This run uses the IHP SG13G2 PDK with a modified .lib file. The gates' delay, capacitance and power values were changed, so the results differ from those of the original IHP SG13G2. The other PDK files (.lef, .gds, wire RC) are unchanged.

File: src/rtl/batalha_pkg.sv
// rtl/batalha_pkg.sv - shared board constants, cell encodings and score FSM states
package batalha_pkg;

  localparam int ROW_W         = 64;
  localparam int CELLS_PER_ROW = 32;
  localparam int ADDR_W        = 5;

  localparam logic [1:0] CELULA_AGUA   = 2'b00;
  localparam logic [1:0] CELULA_NAVIO  = 2'b01;
  localparam logic [1:0] CELULA_ERRO   = 2'b10;
  localparam logic [1:0] CELULA_ACERTO = 2'b11;

  typedef enum logic [2:0] {
    ST_IDLE,
    ST_REQ,
    ST_WAIT,
    ST_ACC,
    ST_DONE
  } pontuacao_state_t;

endpackage

File: src/rtl/contador_celulas_linha.sv
// rtl/contador_celulas_linha.sv - combinational count of cells in a row matching a target code
module contador_celulas_linha
  import batalha_pkg::*;
(
  input  logic [ROW_W-1:0] row,
  input  logic [1:0]       target,
  output logic [5:0]       count
);

  always_comb begin
    count = '0;
    for (int k = 0; k < CELLS_PER_ROW; k++) begin
      if (row[2*k +: 2] == target) begin
        count = count + 6'd1;
      end
    end
  end

endmodule

File: src/rtl/calcula_pontuacao.sv
// rtl/calcula_pontuacao.sv - row-sweeping hit counter for one player; CALCULA_PONTUACAO_NAVIOS_EN adds ship count
module calcula_pontuacao
  import batalha_pkg::*;
#(
  parameter int ROWS     = 12,
  parameter int READ_LAT = 1,
  parameter int SCORE_W  = 9
) (
  input  logic               clk,
  input  logic               resetGeral,
  input  logic               start,
  input  logic               jogador_in,
  input  logic               grant,
  input  logic [ROW_W-1:0]   data_in,
  output logic               req,
  output logic [ADDR_W-1:0]  addr,
  output logic               jogador,
  output logic               busy,
  output logic               done,
  output logic [SCORE_W-1:0] score
`ifdef CALCULA_PONTUACAO_NAVIOS_EN
  ,
  output logic [SCORE_W-1:0] navios_restantes,
  output logic               derrota
`endif
);

  localparam logic [ADDR_W-1:0] LAST_ROW = ADDR_W'(ROWS - 1);
  localparam logic [1:0]        LAT_LOAD = 2'(READ_LAT);

  pontuacao_state_t state_q, state_d;
  logic [1:0]         cnt_q, cnt_d;
  logic [ADDR_W-1:0]  addr_d;
  logic               jogador_d;
  logic [SCORE_W-1:0] score_d;
  logic [5:0]         hits;

  contador_celulas_linha u_hits (
    .row    (data_in),
    .target (CELULA_ACERTO),
    .count  (hits)
  );

`ifdef CALCULA_PONTUACAO_NAVIOS_EN
  logic [5:0]         ships;
  logic [SCORE_W-1:0] navios_d;
  logic               derrota_d;

  contador_celulas_linha u_ships (
    .row    (data_in),
    .target (CELULA_NAVIO),
    .count  (ships)
  );
`endif

  always_ff @(posedge clk or negedge resetGeral) begin
    if (!resetGeral) begin
      state_q <= ST_IDLE;
      cnt_q   <= '0;
      addr    <= '0;
      jogador <= 1'b0;
      score   <= '0;
`ifdef CALCULA_PONTUACAO_NAVIOS_EN
      navios_restantes <= '0;
      derrota          <= 1'b0;
`endif
    end else begin
      state_q <= state_d;
      cnt_q   <= cnt_d;
      addr    <= addr_d;
      jogador <= jogador_d;
      score   <= score_d;
`ifdef CALCULA_PONTUACAO_NAVIOS_EN
      navios_restantes <= navios_d;
      derrota          <= derrota_d;
`endif
    end
  end

  always_comb begin
    state_d   = state_q;
    cnt_d     = cnt_q;
    addr_d    = addr;
    jogador_d = jogador;
    score_d   = score;
    req       = 1'b0;
    busy      = 1'b0;
    done      = 1'b0;
`ifdef CALCULA_PONTUACAO_NAVIOS_EN
    navios_d  = navios_restantes;
    derrota_d = derrota;
`endif
    case (state_q)
      ST_IDLE: begin
        if (start) begin
          score_d   = '0;
          jogador_d = jogador_in;
          addr_d    = '0;
          state_d   = ST_REQ;
`ifdef CALCULA_PONTUACAO_NAVIOS_EN
          navios_d  = '0;
          derrota_d = 1'b0;
`endif
        end
      end
      ST_REQ: begin
        req  = 1'b1;
        busy = 1'b1;
        if (grant) begin
          cnt_d   = LAT_LOAD;
          state_d = ST_WAIT;
        end
      end
      ST_WAIT: begin
        // Losing grant mid-read invalidates the row; reissue the same address.
        req  = 1'b1;
        busy = 1'b1;
        if (!grant) begin
          state_d = ST_REQ;
        end else if (cnt_q == 2'd1) begin
          state_d = ST_ACC;
        end else begin
          cnt_d = cnt_q - 2'd1;
        end
      end
      ST_ACC: begin
        busy    = 1'b1;
        score_d = score + SCORE_W'(hits);
`ifdef CALCULA_PONTUACAO_NAVIOS_EN
        navios_d = navios_restantes + SCORE_W'(ships);
`endif
        if (addr == LAST_ROW) begin
          state_d = ST_DONE;
`ifdef CALCULA_PONTUACAO_NAVIOS_EN
          derrota_d = (navios_d == '0);
`endif
        end else begin
          addr_d  = addr + 1'b1;
          state_d = ST_REQ;
        end
      end
      ST_DONE: begin
        done    = 1'b1;
        state_d = ST_IDLE;
      end
      default: state_d = ST_IDLE;
    endcase
  end

endmodule

File: config.mk
export PLATFORM = ihp-sg13g2
export DESIGN_NAME = calcula_pontuacao
export DESIGN_NICKNAME = d
export VERILOG_FILES = /design/src/rtl/batalha_pkg.sv /design/src/rtl/contador_celulas_linha.sv /design/src/rtl/calcula_pontuacao.sv
export SDC_FILE = /design/constraint.sdc
export NUM_CORES = 1
export LEC_CHECK = 0
export ABC_AREA = 1
export BUFFER_PORTS_ARGS = -buffer_cell sg13g2_buf_2
export CORE_ASPECT_RATIO = 1.75
export CORE_MARGIN = 24
export CORE_UTILIZATION = 60
export CTS_CLUSTER_DIAMETER = 100
export CTS_CLUSTER_SIZE = 7
export DETAILED_ROUTE_END_ITERATION = 12
export LIB_FILES = /design/modified/sg13g2_stdcell_typ_1p20V_25C.lib
export PLACE_DENSITY = 0.95
export REMOVE_ABC_BUFFERS = 1
export SLEW_MARGIN = 10
export SYNTH_ARGS = -nofsm -noshare
export SYNTH_HDL_FRONTEND = slang
export SYNTH_SLANG_ARGS = --single-unit
export TNS_END_PERCENT = 30
File: constraint.sdc
create_clock -name clk -period 4.9 [get_ports clk]
set_input_delay 0 -clock clk [delete_from_list [all_inputs] [get_ports clk]]
set_output_delay 0 -clock clk [all_outputs]
set_load 0.05 [all_outputs]
File: ihp-sg13g2_excerpts/config.mk
# Excerpt of ihp-sg13g2/config.mk
# A value set with ?= is a default, which the design's own settings replace.
export DONT_USE_CELLS += \
sg13g2_lgcp_1 \
sg13g2_sighold \
sg13g2_slgcp_1 \
sg13g2_dfrbp_2
export CORE_MARGIN ?= 17.5
export PLACE_DENSITY ?= 0.65
export MIN_ROUTING_LAYER    ?= Metal2
export MAX_ROUTING_LAYER    ?= Metal5
File: ihp-sg13g2_excerpts/tech.lef
# Excerpt of ihp-sg13g2/lef/sg13g2_tech.lef
LAYER Metal1
  TYPE ROUTING ;
  DIRECTION HORIZONTAL ;
  PITCH 0.42 ;
  WIDTH 0.16 ;
END Metal1
LAYER Metal2
  TYPE ROUTING ;
  DIRECTION VERTICAL ;
  PITCH 0.48 ;
  WIDTH 0.20 ;
END Metal2
LAYER Metal3
  TYPE ROUTING ;
  DIRECTION HORIZONTAL ;
  PITCH 0.42 ;
  WIDTH 0.20 ;
END Metal3
LAYER Metal4
  TYPE ROUTING ;
  DIRECTION VERTICAL ;
  PITCH 0.48 ;
  WIDTH 0.20 ;
END Metal4
LAYER Metal5
  TYPE ROUTING ;
  DIRECTION HORIZONTAL ;
  PITCH 0.42 ;
  WIDTH 0.20 ;
END Metal5
# Excerpt of ihp-sg13g2/lef/sg13g2_stdcell.lef
SITE CoreSite
  CLASS CORE ;
  SIZE 0.48 BY 3.78 ;
END CoreSite
File: ihp-sg13g2_excerpts/setRC.tcl
# Excerpt of ihp-sg13g2/setRC.tcl
# kohm/um and pF/um, for estimates until the routed wires are extracted.
set_layer_rc -layer Metal2 -resistance 2.53519E-03 -capacitance 1.69121E-04
set_layer_rc -layer Metal3 -resistance 1.54329E-03 -capacitance 1.82832E-04
set_layer_rc -layer Metal4 -resistance 6.31424E-04 -capacitance 1.66454E-04
set_layer_rc -layer Metal5 -resistance 6.84051E-04 -capacitance 8.57431E-05
set_wire_rc -signal -resistance 2.07259E-03 -capacitance 1.73072E-04
set_wire_rc -clock -resistance 2.48603E-03 -capacitance 1.44812E-04
File: ihp-sg13g2_excerpts/modified/cells.lib
/* Modified .lib (not the original IHP SG13G2 values) */
/* An excerpt, not the whole library; the values are the modified ones that the flow read. It holds,
   for a selection of cell families, the type with the most instances after synthesis of run 1. It
   also covers part of the worst setup path after synthesis of run 1. Delay tables are given for
   some arcs of that path, cut to the rows and columns near its slews and loads. The other tables
   are samples, cut to their first index points. Other cells, attributes and tables are omitted. */
/* /design/modified/sg13g2_stdcell_typ_1p20V_25C.lib (modified) */
library (sg13g2_stdcell_typ_1p20V_25C) {
  delay_model : table_lookup;
  capacitive_load_unit (1,pf);
  leakage_power_unit : "1pW";
  time_unit : "1ns";
  voltage_unit : "1V";
  nom_voltage : 1.2;
  power_lut_template (POWER_7x7ds1) {
    variable_1 : input_transition_time;
    variable_2 : total_output_net_capacitance;
  }
  lu_table_template (TIMING_DELAY_7x7ds1) {
    variable_1 : input_net_transition;
    variable_2 : total_output_net_capacitance;
  }
  power_lut_template (passive_POWER_7x1ds1) {
    variable_1 : input_transition_time;
  }
  cell (sg13g2_a21oi_1) {
    area : 9.072;
    cell_leakage_power : 46.9356;
    pin (Y) {
      direction : "output";
      function : "!((A1*A2)+B1)";
      max_capacitance : 0.3;
      timing () {
        related_pin : "A1";
        timing_sense : negative_unate;
        timing_type : combinational;
        cell_rise (TIMING_DELAY_7x7ds1) {
          index_1 ("0.0186, 0.0966");
          index_2 ("0.001, 0.0234");
          values ( \
            "0.0351826, 0.134027", \
            "0.0544859, 0.158371" \
          );
        }
      }
    }
    pin (A1) {
      direction : "input";
      capacitance : 0.00334545;
    }
    pin (A2) {
      direction : "input";
      capacitance : 0.00338493;
    }
    pin (B1) {
      direction : "input";
      capacitance : 0.0031949;
    }
  }
  cell (sg13g2_and2_1) {
    area : 9.072;
    cell_leakage_power : 77.0616;
    pin (X) {
      direction : "output";
      function : "(A*B)";
      max_capacitance : 0.3;
      timing () {
        related_pin : "A";
        timing_sense : positive_unate;
        timing_type : combinational;
        cell_rise (TIMING_DELAY_7x7ds1) {
          index_1 ("0.0186, 0.0966");
          index_2 ("0.001, 0.0234");
          values ( \
            "0.0424304, 0.0864525", \
            "0.0630318, 0.107677" \
          );
        }
      }
    }
    pin (A) {
      direction : "input";
      capacitance : 0.00231373;
    }
    pin (B) {
      direction : "input";
      capacitance : 0.00230787;
    }
  }
  cell (sg13g2_dfrbpq_1) {
    area : 48.9888;
    cell_leakage_power : 301.204;
    pin (Q) {
      direction : "output";
      function : "IQ";
      max_capacitance : 0.3;
      timing () {
        related_pin : "CLK";
        timing_sense : non_unate;
        timing_type : rising_edge;
        cell_rise (TIMING_DELAY_7x7ds1) {
          index_1 ("0.0186, 0.0966");
          index_2 ("0.001, 0.0234, 0.039");
          values ( \
            "0.15006, 0.212694, 0.254277", \
            "0.186128, 0.249314, 0.291009" \
          );
        }
      }
    }
    pin (CLK) {
      direction : "input";
      capacitance : 0.0026035;
      internal_power () {
        rise_power (passive_POWER_7x1ds1) {
          index_1 ("0.0186, 0.0966, 0.174");
          values ( \
            "0.00872697, 0.0084218, 0.00844265" \
          );
        }
      }
    }
    pin (D) {
      direction : "input";
      capacitance : 0.00133444;
    }
    pin (RESET_B) {
      direction : "input";
      capacitance : 0.00478146;
    }
    ff (IQ,IQN) {
      clear : "RESET_B'";
      clocked_on : "CLK";
      next_state : "D";
    }
  }
  cell (sg13g2_inv_1) {
    area : 5.4432;
    cell_leakage_power : 34.6518;
    pin (Y) {
      direction : "output";
      function : "!(A)";
      max_capacitance : 0.3;
      timing () {
        related_pin : "A";
        timing_sense : negative_unate;
        timing_type : combinational;
        cell_fall (TIMING_DELAY_7x7ds1) {
          index_1 ("0.0186, 0.0966");
          index_2 ("0.001, 0.0234");
          values ( \
            "0.0133221, 0.0483393", \
            "0.0265884, 0.0789595" \
          );
        }
      }
      internal_power () {
        related_pin : "A";
        rise_power (POWER_7x7ds1) {
          index_1 ("0.0186, 0.0966");
          index_2 ("0.001, 0.0234, 0.039");
          values ( \
            "0.0012147, 0.00156202, 0.00155725", \
            "0.00121434, 0.00136868, 0.00143001" \
          );
        }
      }
    }
    pin (A) {
      direction : "input";
      capacitance : 0.00298215;
    }
  }
  cell (sg13g2_mux2_1) {
    area : 18.144;
    cell_leakage_power : 172.437;
    pin (X) {
      direction : "output";
      function : "(!S*A0)+(S*A1)";
      max_capacitance : 0.3;
      timing () {
        related_pin : "A0";
        timing_sense : positive_unate;
        timing_type : combinational;
        cell_rise (TIMING_DELAY_7x7ds1) {
          index_1 ("0.0186, 0.0966, 0.174");
          index_2 ("0.001, 0.0234, 0.039");
          values ( \
            "0.0723191, 0.136964, 0.177597", \
            "0.104828, 0.169777, 0.210499", \
            "0.12695, 0.192716, 0.233569" \
          );
        }
      }
    }
    pin (A0) {
      direction : "input";
      capacitance : 0.00225225;
    }
    pin (A1) {
      direction : "input";
      capacitance : 0.00233653;
    }
    pin (S) {
      direction : "input";
      capacitance : 0.00409075;
    }
  }
  cell (sg13g2_nand2_1) {
    area : 7.2576;
    cell_leakage_power : 31.6858;
    pin (Y) {
      direction : "output";
      function : "!(A*B)";
      max_capacitance : 0.3;
      timing () {
        related_pin : "B";
        timing_sense : negative_unate;
        timing_type : combinational;
        cell_rise (TIMING_DELAY_7x7ds1) {
          index_1 ("0.0186, 0.0966");
          index_2 ("0.001, 0.0234, 0.039");
          values ( \
            "0.0211833, 0.0721896, 0.106829", \
            "0.0417893, 0.106778, 0.14241" \
          );
        }
      }
    }
    pin (A) {
      direction : "input";
      capacitance : 0.00331882;
    }
    pin (B) {
      direction : "input";
      capacitance : 0.00342484;
    }
  }
  cell (sg13g2_nor2_1) {
    area : 7.2576;
    cell_leakage_power : 62.1926;
    pin (Y) {
      direction : "output";
      function : "!(A+B)";
      max_capacitance : 0.3;
      timing () {
        related_pin : "A";
        timing_sense : negative_unate;
        timing_type : combinational;
        cell_rise (TIMING_DELAY_7x7ds1) {
          index_1 ("0.0186, 0.0966, 0.174");
          index_2 ("0.001, 0.0234");
          values ( \
            "0.0222324, 0.091646", \
            "0.0347736, 0.108141", \
            "0.041588, 0.122534" \
          );
        }
      }
      timing () {
        related_pin : "B";
        timing_sense : negative_unate;
        timing_type : combinational;
        cell_fall (TIMING_DELAY_7x7ds1) {
          index_1 ("0.0186, 0.0966");
          index_2 ("0.001, 0.0234, 0.039");
          values ( \
            "0.0116275, 0.0390825, 0.0573518", \
            "0.0228941, 0.0634839, 0.0833112" \
          );
        }
      }
      internal_power () {
        related_pin : "B";
        rise_power (POWER_7x7ds1) {
          index_1 ("0.0186, 0.0966, 0.174");
          index_2 ("0.001, 0.0234, 0.039");
          values ( \
            "0.00214703, 0.00254861, 0.00255102", \
            "0.00206685, 0.00230515, 0.00233929", \
            "0.00221496, 0.00228389, 0.00230219" \
          );
        }
      }
    }
    pin (A) {
      direction : "input";
      capacitance : 0.00377044;
    }
    pin (B) {
      direction : "input";
      capacitance : 0.00361963;
    }
  }
  cell (sg13g2_nor2b_2) {
    area : 12.7008;
    pin (Y) {
      direction : "output";
      function : "!(A+!B_N)";
      max_capacitance : 0.6;
      timing () {
        related_pin : "B_N";
        timing_sense : positive_unate;
        timing_type : combinational;
        cell_rise (TIMING_DELAY_7x7ds1) {
          index_1 ("0.0186, 0.0966");
          index_2 ("0.001, 0.0468, 0.078");
          values ( \
            "0.0416354, 0.11341, 0.161003", \
            "0.0617895, 0.133627, 0.181371" \
          );
        }
      }
    }
    pin (A) {
      direction : "input";
      capacitance : 0.00703285;
    }
    pin (B_N) {
      direction : "input";
      capacitance : 0.00332378;
    }
  }
  cell (sg13g2_nor3_2) {
    area : 16.3296;
    pin (Y) {
      direction : "output";
      function : "!(A+B+C)";
      max_capacitance : 0.6;
      timing () {
        related_pin : "C";
        timing_sense : negative_unate;
        timing_type : combinational;
        cell_rise (TIMING_DELAY_7x7ds1) {
          index_1 ("0.0186, 0.0966");
          index_2 ("0.001, 0.0468");
          values ( \
            "0.0245379, 0.134369", \
            "0.0368495, 0.149905" \
          );
        }
      }
    }
    pin (A) {
      direction : "input";
      capacitance : 0.00714202;
    }
    pin (B) {
      direction : "input";
      capacitance : 0.00713223;
    }
    pin (C) {
      direction : "input";
      capacitance : 0.00690909;
    }
  }
  cell (sg13g2_o21ai_1) {
    area : 9.072;
    cell_leakage_power : 93.7136;
    pin (Y) {
      direction : "output";
      function : "!((A1+A2)*B1)";
      max_capacitance : 0.3;
      timing () {
        related_pin : "A1";
        timing_sense : negative_unate;
        timing_type : combinational;
        cell_rise (TIMING_DELAY_7x7ds1) {
          index_1 ("0.0186, 0.0966, 0.174");
          index_2 ("0.001, 0.0234");
          values ( \
            "0.0374312, 0.125231", \
            "0.053395, 0.143378", \
            "0.063775, 0.158908" \
          );
        }
      }
    }
    pin (A1) {
      direction : "input";
      capacitance : 0.00401214;
    }
    pin (A2) {
      direction : "input";
      capacitance : 0.00397531;
    }
    pin (B1) {
      direction : "input";
      capacitance : 0.00381946;
    }
  }
  cell (sg13g2_or2_1) {
    area : 9.072;
    cell_leakage_power : 79.2775;
    pin (X) {
      direction : "output";
      function : "(A+B)";
      max_capacitance : 0.3;
      timing () {
        related_pin : "A";
        timing_sense : positive_unate;
        timing_type : combinational;
        cell_rise (TIMING_DELAY_7x7ds1) {
          index_1 ("0.0186, 0.0966, 0.174");
          index_2 ("0.001, 0.0234, 0.039");
          values ( \
            "0.0377657, 0.0819685, 0.111069", \
            "0.0626654, 0.107219, 0.136354", \
            "0.078723, 0.123859, 0.152967" \
          );
        }
      }
    }
    pin (A) {
      direction : "input";
      capacitance : 0.00283906;
    }
    pin (B) {
      direction : "input";
      capacitance : 0.00264169;
    }
  }
  cell (sg13g2_xnor2_1) {
    area : 14.5152;
    cell_leakage_power : 142.18;
    pin (Y) {
      direction : "output";
      function : "!(A^B)";
      max_capacitance : 0.3;
      timing () {
        related_pin : "B";
        timing_sense : non_unate;
        timing_type : combinational;
        cell_rise (TIMING_DELAY_7x7ds1) {
          index_1 ("0.0186, 0.0966");
          index_2 ("0.001, 0.0234");
          values ( \
            "0.0278126, 0.106324", \
            "0.0445091, 0.127572" \
          );
        }
      }
    }
    pin (A) {
      direction : "input";
      capacitance : 0.00612775;
    }
    pin (B) {
      direction : "input";
      capacitance : 0.00554626;
    }
  }
}
# results with the modified .lib
---- Cells and area after synthesis of run 1, for the excerpt's cell types ----
instances and area
  cell              number  area (um2)
  nor2_1            119     863.7
  inv_1             91      495.3
  nor3_2            46      751.2
  nand2_1           45      326.6
  xnor2_1           28      406.4
  dfrbpq_1          20      979.8
  nor2b_2           18      228.6
  a21oi_1           17      154.2
  o21ai_1           17      154.2
  and2_1            4       36.3
  or2_1             2       18.1
  mux2_1            1       18.1
  other types (15)  148     1504.0
  all cells         556     5936.6

---- Slew, load and delay along the worst setup path after synthesis of run 1 ----
Ideal clock, no wire load.
launch
  path kind ............................... in2reg
  input arrival ........................... 0.0000 ns
arcs
  cell            arc       edges         input slew (ns)  fanout  load capacitance (pF)  arc delay (ns)  output arrival (ns)
  nand2_1         B to Y    fall to rise  0.0000           3       0.0142                 0.0444          0.0444
  inv_1           A to Y    rise to fall  0.0540           1       0.0072                 0.0312          0.0756
  nor3_2          A to Y    fall to rise  0.0234           2       0.0143                 0.0693          0.1449
  nor3_2          B to Y    rise to fall  0.0658           3       0.0138                 0.0321          0.1770
  nor2_1          A to Y    fall to rise  0.0224           1       0.0072                 0.0422          0.2192
  nor2b_2         A to Y    rise to fall  0.0411           2       0.0102                 0.0204          0.2396
  nor2_1          B to Y    fall to rise  0.0182           1       0.0072                 0.0382          0.2778
  nor2b_2         A to Y    rise to fall  0.0411           4       0.0143                 0.0234          0.3012
  nor2_1          B to Y    fall to rise  0.0214           2       0.0074                 0.0394          0.3406
  nor2_1          B to Y    rise to fall  0.0421           2       0.0134                 0.0324          0.3730
  nor3_2          C to Y    fall to rise  0.0283           3       0.0139                 0.0571          0.4301
  nor3_2          B to Y    rise to fall  0.0660           2       0.0109                 0.0299          0.4601
  (+28 left out)  -         -             -                -       -                      -               -
  nor2_1          B to Y    rise to fall  0.0842           1       0.0068                 0.0311          2.1538
  nor2b_2         A to Y    fall to rise  0.0216           2       0.0093                 0.0298          2.1836
  xnor2_1         B to Y    rise to rise  0.0303           2       0.0090                 0.0588          2.2424
  xor2_1          B to X    rise to rise  0.0626           2       0.0071                 0.0754          2.3178
  nor2b_2         B_N to Y  rise to rise  0.0634           2       0.0110                 0.0688          2.3866
  nor2b_2         A to Y    rise to fall  0.0340           2       0.0096                 0.0188          2.4054
  nor2b_2         A to Y    fall to rise  0.0177           3       0.0146                 0.0376          2.4430
  nor2b_2         A to Y    rise to fall  0.0417           3       0.0169                 0.0254          2.4685
  nor4_2          D to Y    fall to rise  0.0231           2       0.0068                 0.0522          2.5207
  inv_1           A to Y    rise to fall  0.0654           1       0.0035                 0.0264          2.5472
  nor2b_1         A to Y    fall to rise  0.0177           1       0.0037                 0.0271          2.5742
  nor2_1          B to Y    rise to fall  0.0277           1       0.0013                 0.0134          2.5876
at the end point
  arrival time ............................ 2.5876 ns
  data required time ...................... 4.7907 ns
  setup slack ............................. 2.2031 ns

# results with the modified .lib
==> flow_summary.toml, run 1 <==
[worst_hold_path]
hp-class = "input port to flip-flop"
min_delay_path_depth = 4

[routing]
drt-initial-drc-count = 220
wire_per_inst_um = 17.7
drtPass1Iterations = 4
ant_nets = 0
drt_drc_violations_left = 0
viasPerCell = 5.35
finalWirelength_um = 11500
vias = 3480

[worst_setup_path]
crit_path_frequent_cell = "nor2_1"
arrival_ps = 3030
critPathLaunchType = "input port"
critPathLaunch = "data_in[5]"
crit_path_end_kind = "flip-flop"
path_class = "input port to flip-flop"
required_ps = 4900
cp_max_fo = 5
critPathCapture = "score[8]"
rr_startpoint = "state_q[2]"
reg2reg_slack_ps = 3900
r2r-end = "addr[4]"
cp_slowest_cell = "nor3_1"
max_stage_delay_ps = 110
rr_worst_depth = 10

[finish]
n_antenna_cell = 0
fillers = 499
drive_above_1_share = 0.285
fin_area_mm2 = 0.00681
area_growth_pct = 14.7
fin_nets = 721
stdcell_count = 650

[clocking]
cts_setup_buffers = 0
ctsResizeCount = 0
cts_hold_buf = 0
cts_tree = "done"
cts_buffers = 5
htree_levels = 2
clock-sinks = 20
clock_latency_ps = 110
clkTransAtPathRegs_ps = 20
cts-root-buf = "buf_4"
clockBufferDepth = 2

[sta]
relSlewSlack = 0.925
setup_viol = 0
skew_ps = 4.44
drv_slew = 0
finalCritPeriodShare = 0.618
rsz0062_at_grt = "no"
fmax_ghz = 0.330
drv_fanout = 0
worst_pin_slew_ps = 188
fin_tns_setup_ps = 0
layout_min_cycle_time_ps = 3030
hold_viol_final = 0

[global_routing]
grt_pass1_vias = 3281
antenna_found_initial = 0
grt_pass1_wl_um = 19400
grtUsageTotal = 0.0733
grt_max_degree = 9
overflow = 0

[run]
maxCapViolations = 0

[power_and_ir_drop]
worst_ir_drop_vdd_mv = 1.56
leakage_uw = 0.114
power_density_mw_per_mm2 = 177
p_total_uw = 1210

[synth]
netlist_area_mm2 = 0.00594
yosysWarnings = 1
synth-main-ff-cell = "dfrbpq_1"
avgSynthCellArea_um2 = 10.7
postSynthCellCount = 556
synth_seq_cells = 20
synth_cell_type_count = 27
seq_area_frac_synth = 0.165

[floorplan]
core_mm2 = 0.00962
die-area_mm2 = 0.0221
nWellTaps = 0
die_y_um = 180
die_x_um = 123
io_pins = 87
rows = 34
start_util = 0.617

[place]
place_area_mm2 = 0.00674
port_buffers = 86
gp_congestion = 0.515
place_inst = 645
hpwlAfterDp_um = 10500

[outcome]
status = "finished, final reports clean"
-- stage by stage --
stage / setup WS [ps] / hold WS, ps / utilization
after detailed placement: 1760 / 139 / 0.700
after CTS: 1870 / 22.4 / 0.708
after global placement: 1940 / 133 / 0.700
after global routing: 1500 / 33.9 / 0.708
final: 1870 / 26.0 / 0.708
after floorplan: 2200 / 81.0 / -
-- power by group --
part,internal [uW],switching [uW]
clock network,35.3,33.1
logic,318,568
registers,229,22.3
-- layout by cell type (no fill, tap or decap), drive strengths merged, types with 3 or more instances in the layout --
cell / n
nand2: 47
a22oi: 3
a21oi: 17
o21ai: 17
and2: 4
xnor2: 28
inv: 92
nor2: 144
dfrbpq: 20
nor2b: 48
buf: 94
nor3: 110
nor4: 5
xor2: 11
-- area by class of cell --
cell class,instances,area (um2),share of cell area
clock buffer,5,72.6,0.0107
inverter,92,503,0.0738
multi-input combinational,444,4450,0.654
sequential,20,980,0.144
timing repair buffer,89,802,0.118
-- synthesized netlist by cell type (2+ instances only) --
cell type	number	area, um2
a21o_1	2	25.4
a21oi_1	17	154
a22oi_1	3	32.5
and2_1	4	36.3
dfrbpq_1	20	980
inv_1	91	495
nand2_1	45	327
nand2_2	2	21.8
nor2_1	119	864
nor2_2	25	272
nor2b_1	30	272
nor2b_2	18	229
nor3_1	64	581
nor3_2	46	751
nor4_1	3	32.7
nor4_2	2	43.5
o21ai_1	17	154
or2_1	2	18.1
xnor2_1	28	406
xor2_1	11	160
-- flip-flops by register name, summed over array words and instances, names as in the netlist --
register	count
addr	5
cnt_q	2
jogador	1
score	9
state_q	3
-- worst min-delay path by stage --
stage / start / end / slack, ps
2_1_floorplan: grant / state_q[1] / 80
5_1_grt: grant / state_q[0] / 30
3_5_place_dp: grant / state_q[0] / 140
3_3_place_gp: grant / state_q[1] / 130
4_1_cts: grant / state_q[0] / 20
6_report: grant / state_q[0] / 30
-- worst max-delay path, delay by kind of cell --
kind                      cells  cell delay [ps]
and+or+nand+nor              54             2660
xor gates and xnor gates      3              250
buffers and inverters         3              100
-- per-layer routing --
metal,part of all wire,up-vias,wire length [um],GRT usage
Metal1,-,1975,-,-
Metal2,0.67,1415,7700,0.241
Metal3,0.29,90,3390,0.0761
Metal4,0.038,0,438,0.000649
Metal5,0,-,0,0
-- cell families after synthesis --
| logic type | after synthesis | synth area share |
|---|---|---|
| simple gates | 364 | 0.588 |
| buf+inv | 92 | 0.0847 |
| xor+xnor | 39 | 0.0954 |
| compound gates | 40 | 0.0642 |
| mux | 1 | 0.00306 |
| flops | 20 | 0.165 |
(Power assumes the default switching activity.)
==> run 2: changes to the inputs <==
CORE_UTILIZATION = 52   (was 60)
PLACE_DENSITY = 0.89   (was 0.95)
clock period = 2.6 ns   (was 4.9 ns; I/O delays follow)
# results with the modified .lib
==> run 2 against run 1 <==
  * The run now ends with negative setup slack unresolved
  * Global-route usage increased by 4.0 points
  * Critical path depth increased by 10
  * Die area increased by 10%
  * Combinational power increased to 3.1 times the previous value
  * Register-to-register slack got worse by 2300 ps
  * Largest power group unchanged
  * Clock skew decreased by 3.5 ps
  * Final area increased by 41%
  * Worst setup slack got worse by 2600 ps
==> flow_summary.toml, run 2 (same netlist as run 1, synthesis figures left out) <==
[outcome]
status = "finished, violations left"
violations = "negative setup slack"

[routing]
drtPass1Iterations = 4
viasPerCell = 6.25
wire_per_inst_um = 26.6
ant_nets = 0
finalWirelength_um = 24600
drt_drc_violations_left = 0
vias = 5768
drt-initial-drc-count = 633

[floorplan]
nWellTaps = 0
start_util = 0.541
die_x_um = 129
core_mm2 = 0.0110
die-area_mm2 = 0.0244
die_y_um = 189
rows = 36
io_pins = 87

[place]
port_buffers = 86
post-place-ws_ps = -467
gp_congestion = 0.545
hpwlAfterDp_um = 12200

[sta]
drv_fanout = 0
whs_ps = 34.1
layout_setup_ws_ps = -744
fmax_ghz = 0.299
fin_tns_setup_ps = -5480
hold_viol_final = 0
setup_viol = 9
drv_slew = 0
rsz0062_at_grt = "yes"
relSlewSlack = 0.922
worst_pin_slew_ps = 197
finalCritPeriodShare = 1.29
layout_min_cycle_time_ps = 3340
skew_ps = 0.965

[finish]
largest_reg_flops = 9
fin_nets = 994
mostFrequentLayoutCell = "buf_1"
regArea_um2 = 980
area_growth_pct = 61.6
fillers = 305
finish.utilization = 0.874
drive_above_1_share = 0.368
top_register = "score"
final_cell_mix = "231 x buf_1, 121 x buf_2, 87 x inv_1"
top_regs = "score x9, addr x5, state_q x3"
n_antenna_cell = 0
multi_input_area_mm2 = 0.00500

[global_routing]
overflow = 0
grtUsageTotal = 0.114
grt_pass1_vias = 4677
antenna_found_initial = 0
grt_max_degree = 9
grt_pass1_wl_um = 31500

[worst_setup_path]
max_stage_delay_ps = 100
cp_slowest_cell = "nor3_2"
path_class = "input port to flip-flop"
cp_max_fo = 4
arrival_ps = 3340
critPathLaunch = "data_in[2]"
crit_path_frequent_cell = "nor3_2"
critPathLaunchType = "input port"
rr_startpoint = "state_q[2]"
crit_path_end_kind = "flip-flop"
required_ps = 2600

[worst_hold_path]
hp-start = "grant"
hp-class = "input port to flip-flop"

[clocking]
htree_levels = 2
clockBufferDepth = 2
cts_tree = "done"
cts_buffers = 5
clock_latency_ps = 110
clock-sinks = 20
clkTransAtPathRegs_ps = 20
cts-root-buf = "buf_4"

[power_and_ir_drop]
power_density_mw_per_mm2 = 347
worst_ir_drop_vdd_mv = 4.14
leakage_uw = 0.122
p_total_uw = 3330

[run]
maxCapViolations = 0
-- run 2: layer usage --
metal   global-route usage  wire [um]  share of wire
Metal2               0.336      11400           0.46
Metal3               0.114       7700           0.31
Metal4              0.0303       5480           0.22
Metal5                   0         28         0.0011
-- run 2: cell type report --
class                           count  share of cell area
Clock buffer                        5             0.00757
Inverter                           92              0.0531
Multi-Input combinational cell    444               0.521
Sequential cell                    20               0.102
Timing Repair Buffer              362               0.316
-- run 2: worst paths after layout --
path                              end  slack [ps]  depth (start not counted)
max reg2reg                   addr[4]        1630                         10
min in group asynchronous     addr[0]          70                          1
max in group asynchronous    score[7]        2360                          2
min                        state_q[0]          30                          4
min reg2reg                   addr[2]         270                          2
max                          score[6]        -740                         70
-- run 2: repair_timing --
| item | 4_1_cts | 5_1_grt |
|---|---|---|
| pin swaps | 67 | 69 |
| gates resized for setup | 98 | 37 |
| endpoints found under the hold margin | 0 | 0 |
| hold buffers | 0 | 0 |
| setup buffers | 102 | 47 |
| setup endpoints to repair | 8 | 9 |
-- run 2: report_power, final --
group          switching [uW]  internal [uW]  total (uW)
Combinational            1630           1090        2720
Clock                    62.2           66.5         129
Sequential               44.6            432         476
Total                    1740           1590        3330
-- run 2: critical path: cells and delay by family --
kind,cells,cell delay [ps]
buffers and inverters,15,750
AND/OR/NAND/NOR,52,2420
XOR/XNOR,2,150
AO/OA/AOI/OAI,1,30
-- run 2: stage by stage --
step	instance area, um2	std cells
after CTS	9060	881
after floorplan	5940	556
final	9590	923
after global placement	7720	775
after global routing	9590	923
after detailed placement	7720	775
==> run 3: changes to the inputs <==
REMOVE_ABC_BUFFERS = default   (was 1)
# results with the modified .lib
==> run 3 against run 2 <==
  * The run still ends with negative setup slack unresolved
  * Worst setup slack improved by 100 ps
  * Wire length decreased by 13%
  * Clock power about the same
  * Critical path depth decreased by 6
  * Die area unchanged
  * Global-route usage decreased by 1.3 points
  * Via count decreased by 7.5%
  * Sequential share of layout area increased by 0.38 points
  * Fmax increased by 3.1%
  * Sequential power about the same
  * Clock-buffer cell count unchanged
  * Cell count decreased by 4.6%
  * Largest power group unchanged
==> flow_summary.toml, run 3 (same netlist as run 1, synthesis figures left out) <==
[global_routing]
grt_pass1_vias = 4449
grtUsagemetal3 = 0.107
overflow = 0
antenna_found_initial = 0
use_metal2 = 0.295
grt_busiest_layer = "Metal2"
grt_pass1_wl_um = 28400
metal4_usage = 0.0223
grt_max_degree = 9
grtUsageTotal = 0.101

[clocking]
clock_latency_ps = 110
clock-sinks = 20
cts_tree = "done"
htree_levels = 2
clockBufferDepth = 2
cts-root-buf = "buf_4"
clkTransAtPathRegs_ps = 20
cts_buffers = 5

[finish]
top_register = "score"
drive_above_1_share = 0.379
n_antenna_cell = 0
multi_input_area_mm2 = 0.00500
fillers = 351
mostFrequentLayoutCell = "buf_1"
final_cell_mix = "196 x buf_1, 115 x buf_2, 88 x inv_1"
area_growth_pct = 55.7
regArea_um2 = 980
top_regs = "score x9, addr x5, state_q x3"
fin_nets = 952
fin_area_mm2 = 0.00924
largest_reg_flops = 9
stdcell_count = 881

[power_and_ir_drop]
p_total_uw = 3250
p_comb_frac = 0.812
sw_frac_of_total = 0.516
p_seq_frac = 0.147
internal-power_uw = 1570
power_switching_uw = 1680
power_density_mw_per_mm2 = 352
pwr-share-clk = 0.041
worst_ir_drop_vdd_mv = 3.84
leakage_uw = 0.125

[sta]
finalCritPeriodShare = 1.25
hold_viol_final = 0
skew_ps = 3.09
rsz0062_at_grt = "yes"
setup_viol = 9
drv_fanout = 0
layout_min_cycle_time_ps = 3240
drv_slew = 0
layout_setup_ws_ps = -644
worst_pin_slew_ps = 208
fin_tns_setup_ps = -4680
relSlewSlack = 0.917
fmax_ghz = 0.308

[worst_setup_path]
cp_slowest_cell = "xor2_1"
arrival_ps = 3250
crit_path_frequent_cell = "nor2_1"
critPathLaunchType = "input port"
required_ps = 2600
path_class = "input port to flip-flop"
cp_max_fo = 4
crit_path_end_kind = "flip-flop"
rr_worst_depth = 11
max_stage_delay_ps = 120

[routing]
viasPerCell = 6.06
vias = 5336
drtPass1Iterations = 5
drt-initial-drc-count = 480
wire_per_inst_um = 24.3
finalWirelength_um = 21400
drt_drc_violations_left = 0
ant_nets = 0

[worst_hold_path]
min_delay_path_depth = 3
hp-class = "input port to flip-flop"

[floorplan]
die_x_um = 129
start_util = 0.541
rows = 36
core_mm2 = 0.0110
io_pins = 87
die-area_mm2 = 0.0244
die_y_um = 189
nWellTaps = 0

[outcome]
status = "finished, violations left"
violations = "negative setup slack"

[place]
place_inst = 783
port_buffers = 86
post-place-ws_ps = -468
gp_congestion = 0.539
hpwlAfterDp_um = 12200
place_area_mm2 = 0.00777

[synth]
syn_nets = 625

[run]
maxCapViolations = 0
## run 3: path summary, 6_finish.rpt
path                       startpoint    endpoint  slack, ps
max in group asynchronous  resetGeral    score[3]       2210
max                        data_in[3]    score[8]       -640
min in group asynchronous  resetGeral    cnt_q[0]         60
max reg2reg                state_q[2]     addr[3]       1600
min                             grant  state_q[1]         30
min reg2reg                   addr[2]     addr[2]        280
## run 3: what timing repair did
item,in CTS,in global routing
pin swaps,51,76
setup buffers,59,35
hold buffers,0,0
gates resized for setup,88,40
hold endpoints to repair,0,0
endpoints found under the setup margin,8,9
cloned,0,0
## run 3: layer usage
metal   vias up  wire length, um
Metal3      561             6600
Metal1     2434                -
Metal2     2339            10700
Metal4        2             4120
Metal5        -                4
## run 3: metrics by stage
step                 util  hold slack [ps]
global placement    0.708              132
floorplan               -             81.0
CTS                 0.799             25.0
finish              0.842             27.7
global route        0.842             32.8
detailed placement  0.708              142
## run 3: power groups by stage
stage               clock, uW  sequential [uW]  combinational, uW
finish                    132              478               2640
global route              142              486               2850
CTS                       134              478               2280
detailed placement          0              480               1940
global placement            0              473               1840
floorplan                   0              565               1280
## run 3: layout make-up
class / count / share of cell area
timing repair buffer: 320 / 0.290
sequential: 20 / 0.106
inverter: 92 / 0.0550
multi-input combinational: 444 / 0.541
clock buffer: 5 / 0.00785
## run 3: worst max-delay path: cells and delay by family
kind / cells / cell delay [ps]
AND/OR/NAND/NOR: 42 / 1770
XOR/XNOR: 9 / 780
buffers and inverters: 11 / 520
AO/OA/AOI/OAI: 2 / 170
